<file path="config.mk">
export PLATFORM = ihp-sg13g2
export DESIGN_NAME = fetch_sequencer_flat
export DESIGN_NICKNAME = d
export VERILOG_FILES = /design/src/rtl/fetch_sequencer_if.sv /design/src/rtl/fetch_sequencer.sv /design/src/flat_wrapper.sv
export SDC_FILE = /design/constraint.sdc
export NUM_CORES = 1
export LEC_CHECK = 0
export BUFFER_PORTS_ARGS = -buffer_cell sg13g2_buf_2
export CAP_MARGIN = 20
export CORE_MARGIN = 22
export CORE_UTILIZATION = 45
export CTS_CLUSTER_DIAMETER = 150
export DETAILED_ROUTE_END_ITERATION = 10
export PLACE_DENSITY_LB_ADDON = 0.25
export SYNTH_ARGS = -nofsm -noshare
export SYNTH_HDL_FRONTEND = slang
export SYNTH_SLANG_ARGS = --single-unit
</file>
<file path="constraint.sdc">
create_clock -name clk -period 1.74 [get_ports clk]
set_input_delay 0.261 -clock clk [delete_from_list [all_inputs] [get_ports clk]]
set_output_delay 0.261 -clock clk [all_outputs]
set_load 0.02 [all_outputs]
</file>
<file path="src/rtl/fetch_sequencer_if.sv">
// Bundle between the fetch sequencer, the memory address register and the
// execute side of the control unit.
//
// Handshakes:
//   - mar_load is a one-cycle strobe with no back-pressure: the MAR captures
//     memory[address] at the end of that cycle and presents it on
//     instruction one cycle later.
//   - ir_valid/exec_done form a valid/done pair. ir_valid rises with a fresh
//     ir and stays high, with ir, pc and address frozen, until exec_done is
//     sampled high in the same cycle. jump_en, jump_addr and halt only count
//     in that cycle. exec_done while ir_valid is low is ignored.
//   - start is only looked at while the sequencer is idle.
interface fetch_sequencer_if #(
    parameter int ADDR_W = 8,
    parameter int DATA_W = 8
);
    logic              start;
    logic [ADDR_W-1:0] address;
    logic              mar_load;
    logic [DATA_W-1:0] instruction;
    logic [DATA_W-1:0] ir;
    logic              ir_valid;
    logic              exec_done;
    logic              jump_en;
    logic [ADDR_W-1:0] jump_addr;
    logic              halt;
    logic              halted;
    logic [ADDR_W-1:0] pc;
    logic [2:0]        fsm_state;

    // Sequencer side.
    modport master (
        input  start,
        input  instruction,
        input  exec_done,
        input  jump_en,
        input  jump_addr,
        input  halt,
        output address,
        output mar_load,
        output ir,
        output ir_valid,
        output halted,
        output pc,
        output fsm_state
    );

    // MAR / execute / debug side.
    modport slave (
        output start,
        output instruction,
        output exec_done,
        output jump_en,
        output jump_addr,
        output halt,
        input  address,
        input  mar_load,
        input  ir,
        input  ir_valid,
        input  halted,
        input  pc,
        input  fsm_state
    );
endinterface

</file>
<file path="src/rtl/fetch_sequencer.sv">
// Fetch sequencer: owns the program counter, strobes the MAR, loads the
// instruction register one cycle later and holds it until the execute side
// reports completion, then applies halt/jump and starts the next fetch.
// All outputs except mar_load come straight from registers; mar_load is a
// pure decode of the state register.
module fetch_sequencer #(
    parameter int                ADDR_W       = 8,
    parameter int                DATA_W       = 8,
    parameter logic [ADDR_W-1:0] RESET_VECTOR = '0
) (
    input logic               clk,
    input logic               rst,
    fetch_sequencer_if.master bus
);

    localparam logic [2:0] S_IDLE  = 3'd0;
    localparam logic [2:0] S_FETCH = 3'd1;
    localparam logic [2:0] S_WAIT  = 3'd2;
    localparam logic [2:0] S_EXEC  = 3'd3;
    localparam logic [2:0] S_HALT  = 3'd4;

    logic [2:0]        state_q,    state_d;
    logic [ADDR_W-1:0] pc_q,       pc_d;
    logic [ADDR_W-1:0] addr_q,     addr_d;
    logic [DATA_W-1:0] ir_q,       ir_d;
    logic              ir_valid_q, ir_valid_d;
    logic              halted_q,   halted_d;

    // Next-state and datapath update; every register holds by default.
    always_comb begin
        state_d    = state_q;
        pc_d       = pc_q;
        addr_d     = addr_q;
        ir_d       = ir_q;
        ir_valid_d = ir_valid_q;
        halted_d   = halted_q;

        case (state_q)
            S_IDLE: begin
                if (bus.start) begin
                    state_d = S_FETCH;
                end
            end

            // The strobe is decoded from this state; address already
            // equals pc here because it is only ever loaded alongside pc.
            S_FETCH: begin
                state_d = S_WAIT;
            end

            // MAR output is valid now: latch it and advance pc. address is
            // deliberately left on the fetched location until completion.
            S_WAIT: begin
                ir_d       = bus.instruction;
                ir_valid_d = 1'b1;
                pc_d       = pc_q + ADDR_W'(1);
                state_d    = S_EXEC;
            end

            // Halt outranks jump; a plain completion refetches at the
            // already-incremented pc.
            S_EXEC: begin
                if (bus.exec_done) begin
                    ir_valid_d = 1'b0;
                    if (bus.halt) begin
                        halted_d = 1'b1;
                        state_d  = S_HALT;
                    end else if (bus.jump_en) begin
                        pc_d    = bus.jump_addr;
                        addr_d  = bus.jump_addr;
                        state_d = S_FETCH;
                    end else begin
                        addr_d  = pc_q;
                        state_d = S_FETCH;
                    end
                end
            end

            // Sticky until reset.
            S_HALT: begin
                state_d = S_HALT;
            end

            // Unused encodings fall back to idle.
            default: begin
                state_d    = S_IDLE;
                ir_valid_d = 1'b0;
                halted_d   = 1'b0;
            end
        endcase
    end

    // State registers with synchronous reset that overrides everything.
    always_ff @(posedge clk) begin
        if (rst) begin
            state_q    <= S_IDLE;
            pc_q       <= RESET_VECTOR;
            addr_q     <= RESET_VECTOR;
            ir_q       <= '0;
            ir_valid_q <= 1'b0;
            halted_q   <= 1'b0;
        end else begin
            state_q    <= state_d;
            pc_q       <= pc_d;
            addr_q     <= addr_d;
            ir_q       <= ir_d;
            ir_valid_q <= ir_valid_d;
            halted_q   <= halted_d;
        end
    end

    assign bus.mar_load  = (state_q == S_FETCH);
    assign bus.address   = addr_q;
    assign bus.pc        = pc_q;
    assign bus.ir        = ir_q;
    assign bus.ir_valid  = ir_valid_q;
    assign bus.halted    = halted_q;
    assign bus.fsm_state = state_q;

endmodule

</file>
<file path="src/flat_wrapper.sv">
// flat-port wrapper written by rule: the top's interface ports become plain ports
module fetch_sequencer_flat 
#(
    parameter int                ADDR_W       = 8,
    parameter int                DATA_W       = 8,
    parameter logic [ADDR_W-1:0] RESET_VECTOR = '0
)
  (clk, rst, bus_start, bus_instruction, bus_exec_done, bus_jump_en, bus_jump_addr, bus_halt, bus_address, bus_mar_load, bus_ir, bus_ir_valid, bus_halted, bus_pc, bus_fsm_state);
  fetch_sequencer_if #(.ADDR_W(ADDR_W), .DATA_W(DATA_W)) bus_i ();
  input logic clk;
  input logic rst;
  input wire logic [$bits(bus_i.start)-1:0] bus_start;
  input wire logic [$bits(bus_i.instruction)-1:0] bus_instruction;
  input wire logic [$bits(bus_i.exec_done)-1:0] bus_exec_done;
  input wire logic [$bits(bus_i.jump_en)-1:0] bus_jump_en;
  input wire logic [$bits(bus_i.jump_addr)-1:0] bus_jump_addr;
  input wire logic [$bits(bus_i.halt)-1:0] bus_halt;
  output wire logic [$bits(bus_i.address)-1:0] bus_address;
  output wire logic [$bits(bus_i.mar_load)-1:0] bus_mar_load;
  output wire logic [$bits(bus_i.ir)-1:0] bus_ir;
  output wire logic [$bits(bus_i.ir_valid)-1:0] bus_ir_valid;
  output wire logic [$bits(bus_i.halted)-1:0] bus_halted;
  output wire logic [$bits(bus_i.pc)-1:0] bus_pc;
  output wire logic [$bits(bus_i.fsm_state)-1:0] bus_fsm_state;
  assign bus_i.start = bus_start;
  assign bus_i.instruction = bus_instruction;
  assign bus_i.exec_done = bus_exec_done;
  assign bus_i.jump_en = bus_jump_en;
  assign bus_i.jump_addr = bus_jump_addr;
  assign bus_i.halt = bus_halt;
  assign bus_address = bus_i.address;
  assign bus_mar_load = bus_i.mar_load;
  assign bus_ir = bus_i.ir;
  assign bus_ir_valid = bus_i.ir_valid;
  assign bus_halted = bus_i.halted;
  assign bus_pc = bus_i.pc;
  assign bus_fsm_state = bus_i.fsm_state;
  fetch_sequencer #(.ADDR_W(ADDR_W), .DATA_W(DATA_W), .RESET_VECTOR(RESET_VECTOR)) u_core (.clk(clk), .rst(rst), .bus(bus_i));
endmodule
</file>
## After elaboration in Yosys (flattened, before gate mapping)

Cells that the tools add are included.

| word-level totals | value |
|---|---|
| register bits | 29 |
| bits in latches | 0 |
| memory bits (writable) | 0 |
| memory bits (read-only) | 0 |
| input port bits | 22 |
| word-level logic and storage cells | 40 |
| memories | 0 |

| cells by class | value |
|---|---|
| add/subtract/negate cells | 1 |
| $mul | 0 |
| div/mod/pow operators | 0 |
| $lt $le $gt $ge | 0 |
| eq/ne operators | 8 |
| shift operators | 0 |
| muxes and demuxes | 13 |
| bitwise operators | 3 |
| reductions and logical operators | 9 |

Operators with widths:

| kind | number |
|---|---|
| 2-to-1 mux 8 bit | 3 |
| case mux 8 bit (2 select lines) | 1 |
| case mux 3 bit (5 select lines) | 1 |
| 2-to-1 mux 3 bit | 3 |
| AND reduction 3 bit | 3 |
| adder 8 x 1 -> 8 bit (second input constant) | 1 |
| inequality test 2 bit (second input constant) | 4 |
| equality test 3 x 2 -> 1 bit (second input constant) | 2 |
| AND reduction 2 bit | 2 |
| OR reduction 4 bit | 1 |
| equality test 3 x 1 -> 1 bit (second input constant) | 1 |
| equality test 3 bit (second input constant) | 1 |
| zero test 3 bit | 1 |
| 2-to-1 mux 1 bit | 3 |
| NOT 1 bit | 3 |
| case mux 1 bit (3 select lines) | 1 |
| OR reduction 3 bit | 1 |
| case mux 1 bit (2 select lines) | 1 |
| nonzero test 2 bit | 1 |

## Longest topological paths before layout

Gate-level depths: netlist of the first run.

| logic depth | value |
|---|---|
| depth after elaboration | 4 |
| mapped depth | 7 |

## Least setup slack after synthesis of the first run

OpenSTA, ideal clock, no wires.

| path | value |
|---|---|
| path type | register -> register |
| start point | register u_core.pc_q[0] (netlist: u_core.bus.pc[0]) |
| end point | register u_core.pc_q[7] (netlist: u_core.bus.pc[7]) |
| library setup time | 126 ps |
| arrival time | 927 ps |
| data required time | 1614 ps |
| setup slack | 687 ps |
| cell stages (with the launch flop) | 7 |
| period minus slack after synthesis | 1053 ps |
| cells stage by stage | dfrbpq_1 -> and4_1 -> buf_8 -> nand4_1 -> and2_1 -> o21ai_1 -> a21oi_1 |

| between the ends | value |
|---|---|
| word-level cells in the longest chain between the ends | 2 |

Ends and longest elaborated chain:

| item | line | RTL |
|---|---|---|
| start, declared | fetch_sequencer.sv:23 | `logic [ADDR_W-1:0] pc_q, pc_d;` |
| start signal, assigned | fetch_sequencer.sv:104 | `pc_q <= pc_d;` |
| adder 8 x 1 -> 8 bit | fetch_sequencer.sv:56 | `pc_d = pc_q + ADDR_W'(1);` |
| case mux 8 bit (2 select lines) | fetch_sequencer.sv:38 | `case (state_q)` |

Every way passes these cells.
A chain may end at the register's enable or synchronous reset.

## Final worst setup path of the first run

| path | value |
|---|---|
| start point | register u_core.state_q[2] (netlist: u_core.bus.fsm_state[2]) |
| end point | register u_core.pc_q[3] (netlist: u_core.bus.pc[3]) |

| between the ends | value |
|---|---|
| word-level cells in the longest chain between the ends | 3 |

Ends and longest elaborated chain:

| item | line | RTL |
|---|---|---|
| start, declared | fetch_sequencer.sv:22 | `logic [2:0] state_q, state_d;` |
| start signal, assigned | fetch_sequencer.sv:103 | `state_q <= state_d;` |
| equality test 3 x 2 -> 1 bit | fetch_sequencer.sv:38 |  |
| inequality test 2 bit (no source line) or nonzero test 2 bit (tied branches) | n/a |  |
| AND reduction 3 bit (no source line) | n/a |  |

Parallel ways exist; a longest one is shown, timed or not.

==> impl_metrics.yaml, run 1 <==
timing:
  fin_crit_sh: 0.7083
  fin_ws_ns: 0.5076
  skew_ns: 0.004922
  hold_viol: 0
  drv_fanout: 0
  worst_slew_pin_slew_ns: 0.2759
  maxSlewViolCount: 0
  rsz0062_at_grt: "no"
  fin_setup_tns_ns: 0
  fin_crit_ns: 1.232
  relSlewSlack: 0.8900
  whs_ns: 0.2074
  max_freq_ghz: 0.8114
  setup_viol_count_final: 0
final_layout:
  nNetsFinal: 301
  n_antenna_cell: 0
  final_util: 0.5827
  design_area_sq_um: 3752
  finalNonFillerCells: 280
  drive_gt1_frac: 0.2429
  area_growth_pct: 26.25
critical_path:
  cp-start-kind: "register"
  critPathMaxFanout: 8
  critPathSlowestCell: "a21oi_1"
  timing.critical_path.cells: "nand2b_2, a21oi_1, buf_1, nand3b_1, o21ai_1, a221oi_1"
  required_ns: 1.83
  path_class: "reg -> reg"
  cp-end-kind: "register"
  path_buf_inv: 1
  ff2ff_setup_slack_ns: 0.51
  path_delay_family: "compound AO/OA/AOI/OAI gates"
  worstPathArrival_ns: 1.32
  cpPeakStageDelay_ns: 0.25
cts:
  cts_sinks: 29
  clk_pin_slew_ns: 0.04
  cts_buffers: 9
  hold_buffers: 0
  postCtsSetupRepairBufs: 0
  cts_tree: "built"
  clk_path_buf_depth: 2
  cts_resized: 0
  clockRootBuffer: "buf_4"
  clk_latency_ns: 0.22
  ctsHtreeMaxLevel: 3
logic_synthesis:
  synth_cells: 186
  yosys_warnings: 1
  synth_common_cells: "29 x dfrbpq_1, 26 x a21oi_1, 24 x nand2_1"
  yosysSeqAreaShare: 0.4780
  yosys.area.top_type: "dfrbpq_1"
  synth_cell_types: 32
  synth_seq_cells: 29
  synthesis.area_sq_um: 2972
  avgSynthCellArea_sq_um: 15.98
  netlist_top_cells_area: "dfrbpq_1 48%, a21oi_1 7.9%, nand2_1 5.9%"
  synth_top_flop_cell: "dfrbpq_1"
  yosysMostFrequentCell: "dfrbpq_1"
  synth_top_area_share: 0.4780
detailed_routing:
  wirelength_mm: 6.368
  vias_per_cell: 5.432
  drtPass1Iterations: 4
  drc: 0
  drtIter0Drc: 61
  num_vias: 1521
  wl_per_cell_um: 22.74
  detail-route-antenna-nets: 0
place:
  placed_area_sq_um: 3605
  place_inst: 268
  post-place-ws_ns: 0.4828
  hpwl_mm: 4.924
  io_buffers: 51
  gp_congestion: 0.5296
global_route:
  antenna_found_initial: 0
  grt_max_degree: 9
  grt_pass1_wl_mm: 9.950
  grt_usage: 0.05962
  grt_overflow: 0
  grt_pass1_vias: 1559
floorplan:
  tap_cells: 0
  die_h_um: 125.3
  coreArea_sq_um: 6439
  fp.dieW_um: 125.3
  initial_utilization: 0.4615
  die_area_sq_um: 15690
  rows: 21
  ioPinCount: 52
hold_path:
  hp-class: "in -> reg"
job:
  maxCapViolations: 0
power_and_ir_drop:
  ir_drop_v: 0.003526
  powerDensity_nw_per_um2: 398.7
  power_mw: 1.496
  leakage_nw: 178.9
outcome:
  status: "finished, final reports clean"
-- metal layers --
metal	GRT usage	routed length (um)	vias to the layer above
Metal5	0	0	-
Metal4	0.0003030	174	0
Metal3	0.09039	2759	33
Metal2	0.1561	3434	662
Metal1	-	-	826
-- power by group --
group	total (mW)	internal [mW]	switching, mW
Sequential	0.954	0.940	0.0144
Clock	0.361	0.194	0.167
Combinational	0.181	0.0738	0.107
-- registers in the layout (all words and copies together) (netlist names) --
name,count
u_core.bus.fsm_state,3
u_core.bus.ir_valid,1
u_core.bus.halted,1
u_core.bus.ir,8
u_core.bus.address,8
u_core.bus.pc,8
-- area by class of cell --
cell class	instances	area, sq um
Fill cell	386	2687
Sequential cell	29	1421
Multi-Input combinational cell	143	1399
Timing Repair Buffer	65	564.3
Tie cell	29	210.5
Clock buffer	9	130.6
Clock inverter	3	16.33
Inverter	2	10.89
-- worst min-delay path, stage by stage --
cell and delay [ns]:
buf_2 0.06, nand2_1 0.03, a21oi_1 0.05
-- layout by cell type (no fill, tap or decap) --
| master | count |
|---|---|
| nor2b_2 | 1 |
| nand2b_1 | 7 |
| buf_1 | 14 |
| nor3_1 | 9 |
| nand2_1 | 24 |
| nor4_2 | 2 |
| tiehi | 29 |
| a21oi_1 | 26 |
| nand3b_1 | 5 |
| nand3_1 | 3 |
| or2_1 | 5 |
| nor2_1 | 23 |
| mux2_2 | 1 |
| a21o_2 | 1 |
| nand4_1 | 2 |
| buf_2 | 51 |
| mux2_1 | 7 |
| and2_1 | 2 |
| and4_1 | 1 |
| buf_4 | 9 |
| nand2_2 | 1 |
| a221oi_1 | 1 |
| nor3_2 | 1 |
| a21o_1 | 3 |
| o21ai_1 | 7 |
| nand2b_2 | 1 |
| nor4_1 | 3 |
| nor2b_1 | 2 |
| a22oi_1 | 2 |
| inv_1 | 5 |
| dfrbpq_1 | 29 |
| and3_1 | 3 |
-- worst paths after layout --
| kind | from | endpoint | cells past startpoint |
|---|---|---|---|
| max | u_core.bus.fsm_state[2]$_SDFFE_PP0P_ | u_core.bus.pc[3]$_SDFFE_PP0P_ | 6 |
| min | bus_instruction[3] | u_core.bus.ir[3]$_SDFFE_PP0P_ | 3 |
| max reg2reg | u_core.bus.fsm_state[2]$_SDFFE_PP0P_ | u_core.bus.pc[3]$_SDFFE_PP0P_ | 6 |
| min reg2reg | u_core.bus.ir[4]$_SDFFE_PP0P_ | u_core.bus.ir[4]$_SDFFE_PP0P_ | 2 |
-- cell families after synthesis --
| family | share of synthesized area |
|---|---|
| mux | 0.04945 |
| flops | 0.4780 |
| compound gates | 0.1306 |
| buf+inv | 0.04884 |
| other cells | 0.002442 |
| simple gates | 0.2906 |
(Power assumes the default switching activity.)
==> run 2: changes to the inputs <==
Settings changed: ABC_AREA from default to 1.
Clock period 1.74 ns to 1.3 ns, I/O delays scaled along.
==> run 2 against run 1 <==
Effect of this change: synthesized cell count increased by 1.1%; maximum frequency increased by 0.67%; worst hold slack worse by 0.065 ns; die area is 5.4% lower.
==> impl_metrics.yaml, run 2 <==
logic_synthesis:
  yosysSeqAreaShare: 0.5213
  yosys_warnings: 1
  avgSynthCellArea_sq_um: 14.50
  synth_top_area_share: 0.5213
  synth_seq_cells: 29
  yosysMostFrequentCell: "a21oi_1"
  netlist_top_cells_area: "dfrbpq_1 52%, a21oi_1 11%, o21ai_1 9.0%"
  synth_cell_types: 22
  synthesis.area_sq_um: 2725
  yosys.area.top_type: "dfrbpq_1"
  synth_common_cells: "32 x a21oi_1, 29 x dfrbpq_1, 27 x o21ai_1"
  synth_cells: 188
  synth_top_flop_cell: "dfrbpq_1"
place:
  hpwl_mm: 4.602
  io_buffers: 51
  gp_congestion: 0.5209
  place_inst: 274
timing:
  maxSlewViolCount: 0
  hold_viol: 0
  worst_slew_pin_slew_ns: 0.2532
  drv_fanout: 0
  fin_crit_ns: 1.224
  setup_viol_count_final: 0
  max_freq_ghz: 0.8169
  skew_ns: 0.005818
  fin_setup_tns_ns: 0
  relSlewSlack: 0.8990
  fin_crit_sh: 0.9417
floorplan:
  rows: 20
  coreArea_sq_um: 5842
  die_h_um: 121.8
  tap_cells: 0
  fp.dieW_um: 121.8
  die_area_sq_um: 14840
  ioPinCount: 52
  initial_utilization: 0.4665
detailed_routing:
  num_vias: 1432
  drtPass1Iterations: 4
  drtIter0Drc: 97
  wirelength_mm: 5.683
  vias_per_cell: 4.938
  wl_per_cell_um: 19.60
  detail-route-antenna-nets: 0
  drc: 0
global_route:
  grt_usage: 0.05704
  grt_pass1_vias: 1475
  grt_overflow: 0
  grt_pass1_wl_mm: 8.776
  antenna_found_initial: 0
  grt_max_degree: 9
critical_path:
  required_ns: 1.38
  cpPeakStageDelay_ns: 0.22
  critPathSlowestCell: "dfrbpq_1"
  cpMostUsedCell: "buf_1"
  path_class: "reg -> reg"
  timing.critical_path.cells: "inv_2, nand3_1, buf_1, nor2_1, nor2_2, buf_1, o21ai_1, a21oi_1, nor3_1"
  cp-end-kind: "register"
  critPathMaxFanout: 7
  path_buf_inv: 3
  cp-start-kind: "register"
  worstPathArrival_ns: 1.31
  path_delay_family: "simple AND/OR/NAND/NOR gates"
job:
  maxCapViolations: 0
cts:
  clk_path_buf_depth: 2
  ctsHtreeMaxLevel: 3
  cts_tree: "built"
  hold_buffers: 0
  clockRootBuffer: "buf_4"
  clk_pin_slew_ns: 0.04
  clk_latency_ns: 0.22
  cts_buffers: 9
  cts_sinks: 29
power_and_ir_drop:
  powerDensity_nw_per_um2: 661.9
  p_int_mw: 1.823
  p_sw_frac: 0.2398
  pwr-share-seq: 0.594
  ir_drop_v: 0.006867
  pwr-share-clk: 0.199
  p_sw_mw: 0.5751
  power_mw: 2.398
  p_comb_frac: 0.207
  leakage_nw: 150.0
final_layout:
  area_growth_pct: 32.96
  final_cell_mix: "53 x buf_2, 32 x a21oi_1, 29 x dfrbpq_1, 29 x tiehi, 28 x inv_1"
  mostFrequentLayoutCell: "buf_2"
  nNetsFinal: 311
  finalNonFillerCells: 290
  n_antenna_cell: 0
  drive_gt1_frac: 0.2379
hold_path:
  hp-class: "in -> reg"
outcome:
  status: "finished, final reports clean"
run 2: changes by cell type after synthesis, sizes merged, moves of 2 or more:
cell	before	now
inv	2	27
o21ai	7	27
nor2	23	16
a21oi	26	32
mux2	8	2
nand3b	5	0
nor3	10	5
nor4	5	0
or2	5	0
a21o	4	0
and3	3	0
buf	11	8
nand2b	8	5
and2	2	0
run 2: cell families after synthesis:
| group | share of synthesized area |
|---|---|
| compound gates | 0.2004 |
| xor+xnor | 0.005326 |
| other cells | 0.002663 |
| simple gates | 0.1798 |
| buf+inv | 0.07723 |
| flops | 0.5213 |
| mux | 0.01332 |
run 2: power groups by stage:
stage	sequential [mW]	combinational (mW)	clock, mW
after global placement	1.44	0.484	0
after CTS	1.43	0.491	0.494
after detailed placement	1.44	0.490	0
after global routing	1.43	0.556	0.537
after floorplan	1.50	0.228	0
final	1.42	0.497	0.477
run 2: metrics by stage:
stage	worst slack, ns	instance area, sq um	util	hold slack [ns]
after floorplan	0.2117	2928	-	0.2945
after global placement	0.1914	3442	0.5891	0.2771
after detailed placement	0.1265	3442	0.5891	0.2802
after CTS	0.1071	3589	0.6143	0.1308
after global routing	-0.01200	3623	0.6202	0.1169
final	0.07579	3623	0.6202	0.1424
run 2: layer usage:
metal   GRT usage  wire length [um]  share of wire
Metal2     0.1444              3042           0.54
Metal3    0.09064              2551           0.45
Metal4          0                89          0.016
Metal5          0                 0              0
run 2: final timing paths:
check	startpoint	end	slack, ns	depth (start not counted)
worst max-delay path	u_core.bus.fsm_state[2]$_SDFFE_PP0P_	u_core.bus.pc[1]$_SDFFE_PP0P_	0.08	9
worst min-delay path	bus_instruction[1]	u_core.bus.ir[1]$_SDFFE_PP0P_	0.14	3
worst min register to register	u_core.bus.address[1]$_SDFFE_PP0P_	u_core.bus.address[1]$_SDFFE_PP0P_	0.29	2
worst max register to register	u_core.bus.fsm_state[2]$_SDFFE_PP0P_	u_core.bus.pc[1]$_SDFFE_PP0P_	0.08	9
run 2: layout make-up:
cell class                      instances  area (sq um)
Inverter                               27         150.6
Multi-Input combinational cell        123          1090
Timing Repair Buffer                   70         604.2
Clock inverter                          3         16.33
Fill cell                             350          2219
Tie cell                               29         210.5
Clock buffer                            9         130.6
Sequential cell                        29          1421
run 2: worst min-delay path, delay by kind of cell:
kind	cells	cell delay (ns)
buffers and inverters	2	0.09
AO/OA/AOI/OAI	1	0.04
run 2: repair_timing:
item	CTS	global route
setup endpoints to repair	0	9
gates resized for setup	0	2
setup buffers	0	4
